## config.mk

```make
export PLATFORM = ihp-sg13g2
export DESIGN_NAME = gshare_branch_predictor
export DESIGN_NICKNAME = d
export VERILOG_FILES = /design/src/rtl/gshare_branch_predictor.sv
export SDC_FILE = /design/constraint.sdc
export NUM_CORES = 2
export LEC_CHECK = 0
export ABC_AREA = 1
export ABC_CLOCK_PERIOD_IN_PS = 31700
export BUFFER_PORTS_ARGS = -buffer_cell sg13g2_buf_2
export CORE_MARGIN = 22
export CORE_UTILIZATION = 40
export DETAILED_ROUTE_END_ITERATION = 12
export PLACE_DENSITY_LB_ADDON = 0.2
export REMOVE_ABC_BUFFERS = 1
export SETUP_SLACK_MARGIN = 0.1
export SKIP_CTS_REPAIR_TIMING = 1
export SYNTH_ARGS = -nofsm -noshare
export SYNTH_HDL_FRONTEND = slang
export SYNTH_SLANG_ARGS = --single-unit
```

## constraint.sdc

```tcl
create_clock -name clk_i -period 31.7 [get_ports clk_i]
set_input_delay 1.585 -clock clk_i [delete_from_list [all_inputs] [get_ports clk_i]]
set_output_delay 1.585 -clock clk_i [all_outputs]
set_load 0.01 [all_outputs]
```

## src/rtl/gshare_branch_predictor.sv

```systemverilog
// gshare_branch_predictor
//   Next-PC predictor for the IF stage. A direct-mapped BTB supplies targets and a gshare
//   PHT of 2-bit counters, indexed by PC xor global history, decides conditional branches.
//   Lookup is purely combinational. Training arrives from EX-stage resolution one update
//   per clock.
//
// Ports
//   clk_i            rising-edge clock
//   reset_i          asynchronous active-high reset
//   fetch_pc_i       PC currently being fetched
//   pred_pc_o        predicted next PC (combinational)
//   pred_taken_o     1: pred_pc_o is a BTB target, 0: fetch_pc_i + 4
//   pred_bhsr_o      history used for this lookup (travels down the pipe)
//   upd_valid_i      EX resolved a control-flow instruction this cycle
//   upd_is_branch_i  resolved instruction is a conditional branch
//   upd_is_jump_i    resolved instruction is JAL/JALR
//   upd_pc_i         PC of the resolved instruction
//   upd_taken_i      actual branch outcome (ignored for jumps)
//   upd_target_i     actual taken target
//   upd_bhsr_i       history snapshot that travelled with the resolved instruction
module gshare_branch_predictor #(
  parameter int unsigned IDX_BITS = 5,
  parameter int unsigned TAG_BITS = 30 - IDX_BITS
) (
  input  logic                clk_i,
  input  logic                reset_i,
  input  logic [31:0]         fetch_pc_i,
  output logic [31:0]         pred_pc_o,
  output logic                pred_taken_o,
  output logic [IDX_BITS-1:0] pred_bhsr_o,
  input  logic                upd_valid_i,
  input  logic                upd_is_branch_i,
  input  logic                upd_is_jump_i,
  input  logic [31:0]         upd_pc_i,
  input  logic                upd_taken_i,
  input  logic [31:0]         upd_target_i,
  input  logic [IDX_BITS-1:0] upd_bhsr_i
);

  localparam int unsigned Entries = 1 << IDX_BITS;

  logic                valid_q  [Entries];
  logic                valid_d  [Entries];
  logic [TAG_BITS-1:0] tag_q    [Entries];
  logic [TAG_BITS-1:0] tag_d    [Entries];
  logic [31:0]         target_q [Entries];
  logic [31:0]         target_d [Entries];
  logic                is_jmp_q [Entries];
  logic                is_jmp_d [Entries];
  logic [1:0]          cnt_q    [Entries];
  logic [1:0]          cnt_d    [Entries];
  logic [IDX_BITS-1:0] bhsr_q;
  logic [IDX_BITS-1:0] bhsr_d;

  // PC[1:0] never participates in indexing or tag compare.
  logic unused_pc_lsbs;
  assign unused_pc_lsbs = ^{fetch_pc_i[1:0], upd_pc_i[1:0]};

  // Lookup
  logic [IDX_BITS-1:0] look_bi;
  logic [IDX_BITS-1:0] look_pi;
  logic [TAG_BITS-1:0] look_tag;
  logic                look_hit;

  always_comb begin
    look_bi      = fetch_pc_i[IDX_BITS+1:2];
    look_pi      = look_bi ^ bhsr_q;
    look_tag     = fetch_pc_i[31:IDX_BITS+2];
    look_hit     = valid_q[look_bi] && (tag_q[look_bi] == look_tag);
    pred_taken_o = look_hit && (is_jmp_q[look_bi] || cnt_q[look_pi][1]);
    pred_pc_o    = pred_taken_o ? target_q[look_bi] : fetch_pc_i + 32'd4;
    pred_bhsr_o  = bhsr_q;
  end

  // Update
  logic [IDX_BITS-1:0] upd_bi;
  logic [IDX_BITS-1:0] upd_pi;
  logic                do_branch;
  logic                do_jump;

  always_comb begin
    valid_d   = valid_q;
    tag_d     = tag_q;
    target_d  = target_q;
    is_jmp_d  = is_jmp_q;
    cnt_d     = cnt_q;
    bhsr_d    = bhsr_q;
    upd_bi    = upd_pc_i[IDX_BITS+1:2];
    // PHT is trained with the history seen at prediction time, not the current one.
    upd_pi    = upd_bi ^ upd_bhsr_i;
    do_branch = upd_valid_i && upd_is_branch_i;
    do_jump   = upd_valid_i && upd_is_jump_i && !upd_is_branch_i;

    if (do_branch) begin
      if (upd_taken_i) begin
        if (cnt_q[upd_pi] != 2'b11) cnt_d[upd_pi] = cnt_q[upd_pi] + 2'd1;
      end else begin
        if (cnt_q[upd_pi] != 2'b00) cnt_d[upd_pi] = cnt_q[upd_pi] - 2'd1;
      end
      // Rebuild history from the snapshot so wrong-path speculation never leaks in.
      bhsr_d = {upd_bhsr_i[IDX_BITS-2:0], upd_taken_i};
      if (upd_taken_i) begin
        valid_d[upd_bi]  = 1'b1;
        tag_d[upd_bi]    = upd_pc_i[31:IDX_BITS+2];
        target_d[upd_bi] = upd_target_i;
        is_jmp_d[upd_bi] = 1'b0;
      end
    end else if (do_jump) begin
      valid_d[upd_bi]  = 1'b1;
      tag_d[upd_bi]    = upd_pc_i[31:IDX_BITS+2];
      target_d[upd_bi] = upd_target_i;
      is_jmp_d[upd_bi] = 1'b1;
    end
  end

  always_ff @(posedge clk_i or posedge reset_i) begin
    if (reset_i) begin
      for (int i = 0; i < Entries; i++) begin
        valid_q[i]  <= 1'b0;
        tag_q[i]    <= '0;
        target_q[i] <= '0;
        is_jmp_q[i] <= 1'b0;
        cnt_q[i]    <= 2'b01;
      end
      bhsr_q <= '0;
    end else begin
      valid_q  <= valid_d;
      tag_q    <= tag_d;
      target_q <= target_d;
      is_jmp_q <= is_jmp_d;
      cnt_q    <= cnt_d;
      bhsr_q   <= bhsr_d;
    end
  end

endmodule

```

==> run metrics <==
setup tns final 0 ps; Sw Ratio 18.2%; CTS tree done; post-layout min period 8430 ps; failing checks max-fanout violations; CORE AREA between 400000 and 500000 um^2; syn avg cell area 15.8 um^2; worst setup margin 23270 ps; Clock Power Share 34.7%; largest net degree at the start of global routing 17; routed vias 82600; Int Power 5.56 mW; worst clock skew ~5.5 ps; Synth area leader dfrbpq_1; simple-gate share of the synthesized area between 20% and 30%; mux contribution to synthesized area 0.106%; Worst EP required 30120 ps; min-delay worst type reg -> reg; wire length on Metal2 around 220 mm; effective utilization at floorplan 40.3%; insertion delay to the later sink of the worst-skew pair 470 ps; DRT antenna net count 0; DPL Wire Length about 350 mm; Nets 12000; max layer used Metal5; PortBufs approximately 140; Max Freq 0.119 GHz; CP endpoint kind primary output; CTS Buf Count 326; largest family of logic cells by synthesized area simple AND/OR/NAND/NOR gates; run status finished with violations; register area share after synthesis 56.0%; H-Tree Depth 6; Synth warnings 1; crit start category input port; post-placement worst setup slack 23170 ps; pwr dens roughly 36 nW/um^2; Net Sw Power 1.24 mW; Distinct cells, synth 31; crit-path max cell delay 450 ps; Reg clk slew, reported paths 20 ps; Tapcells 0; Final Hold Violating Endpoints 0; Synth top area share 56.0%; global-route wire length before repair 664 mm; Slew HR 64.9%; Slew Viols, Final 0; Synth area leaders dfrbpq_1 (56%), nand2_1 (11%), o21ai_1 (10%); synthesized-area fraction occupied by xor and xnor cells less than 1%; Final Routed Wirelength 461 mm; Compound-Gate Fraction of Synth Area 15.1%; DRC Markers 0; actual slew at the worst max-slew pin 881 ps; Congestion Overflow GR 0; Final period util a little over a quarter; Final Wtd Congestion 0.490; row cnt 172; max-fanout violation count 2; Post-synth top flop dfrbpq_1; clk buf depth 4; Syn Inst Count 10800; Metal3 WL post-DR 222 mm; vias in the first global route 82200; IO Pins approximately 150; crit path DAT 6840 ps; slowest CP cell nor2b_1; peak fanout along the critical path 8; Reg power frac a little under three fifths; wire per inst 38.7 um; max cap viols 0; Crit Path Category in -> out; Lkg Pwr 15700 nW; Vias/cell 6.93; Combinational Power Share around 8.0%; fill count 25500; Setup violations, final 0; die area 487000 um^2; Crit path top cell by count buf_1; overall global routing resource usage 11.8%; share of cells above drive strength 1 between 4 and 5%; worst vdd ir 0.00119 V; most frequent cells in the layout nand2_1 (2610), o21ai_1 (1961), dfrbpq_1 (1957), buf_1 (1680), nand3_1 (864); root buf cell buf_16; routed wl Metal4 20.5 mm; Syn-to-layout area delta 11.3%; Netlist Area Pre-Place 171000 um^2; Die Ht approximately 700 um; clock sinks 1957; RSZ-0062 raised after global routing false; initial antenna violation count 18; synthesized flop and latch total 1957; drt pass-1 iters 5; Detailed Route Iter0 Violations 5217; most common cell after layout, fill and taps aside nand2_1; Die W 698 um
registers in the layout, summed over array words and instances, names as in the netlist:
name	flops
cnt_q	64
is_jmp_q	32
pred_bhsr_o	5
tag_q	800
target_q	1024
valid_q	32
layout make-up:
cell class / instances / area [um^2] / share of cell area (%)
inverters: 306 / 1670 / 0.878
clock buffers: 338 / 15300 / 8.04
flip-flops and latches: 1957 / 95900 / 50.3
repair buffers: 1822 / 13500 / 7.08
diodes: 3 / 16.3 / 0.00858
multi-input cells: 7506 / 64100 / 33.7
through the flow:
| stage | cell area, um^2 | power [mW] | cells | hold WS (ps) | util (%) |
|---|---|---|---|---|---|
| 5_1_grt | 190000 | 6.99 | 11900 | 291 | 44.8 |
| 3_5_place_dp | 175000 | 4.47 | 11600 | 276 | 41.2 |
| 6_report | 190000 | 6.82 | 11900 | 280 | 44.8 |
| 3_3_place_gp | 175000 | 4.45 | 11600 | 274 | 41.2 |
| 2_1_floorplan | 162000 | 4.72 | 9769 | 259 | - |
| 4_1_cts | 190000 | 6.80 | 11900 | 282 | 44.8 |
power groups by stage:
stage	registers (mW)	logic [mW]	clock network [mW]
global route	3.93	0.608	2.45
global placement	3.92	0.524	0
floorplan	4.32	0.393	0
CTS	3.91	0.539	2.35
detailed placement	3.93	0.535	0
finish	3.91	0.544	2.37
cells in the mapped netlist (26+ instances only):
cell type	count
nand2b_1	760
inv_1	302
a22oi_1	255
nor2_1	223
buf_2	139
xnor2_1	26
buf_4	77
dfrbpq_1	1957
nand2_1	2610
nand3_1	864
buf_8	52
o21ai_1	1961
nor2b_1	120
a221oi_1	45
buf_1	800
a21oi_1	494
nor3_1	73
critical path, delay by kind of cell:
family        cells  cell delay, ps
simple gates     14            1960
buf+inv          13            3270
routing by layer:
| metal | global-route usage [%] | vias up |
|---|---|---|
| Metal5 | 0 | - |
| Metal4 | 0.243 | 27 |
| Metal3 | 20.6 | 2450 |
| Metal2 | 26.9 | 40400 |
| Metal1 | - | 39800 |
cells by family (layout without fill, tap and decap cells):
| kind of cell | after synthesis | in the layout |
|---|---|---|
| AO/OA/AOI/OAI | 2764 | 2764 |
| AND/OR/NAND/NOR | 4698 | 4698 |
| buffers and inverters | 1376 | 2466 |
| multiplexers | 10 | 10 |
| flip-flops | 1957 | 1957 |
| other | 0 | 3 |
| XOR/XNOR | 34 | 34 |
path summary, 6_finish.rpt:
kind | start | slack, ps | endpoint | cells past startpoint
hold reg to reg | valid_q[1] | 280 | valid_q[1] | 1
min in group asynchronous | reset_i | 1450 | target_q[372] | 2
setup reg to reg | cnt_q[50] | 29590 | cnt_q[55] | 14
max in group asynchronous | reset_i | 27410 | target_q[794] | 14
hold / removal | valid_q[1] | 280 | valid_q[1] | 1
setup / recovery | fetch_pc_i[2] | 23270 | pred_pc_o[8] | 27
Power figures use the tool's default switching activity.
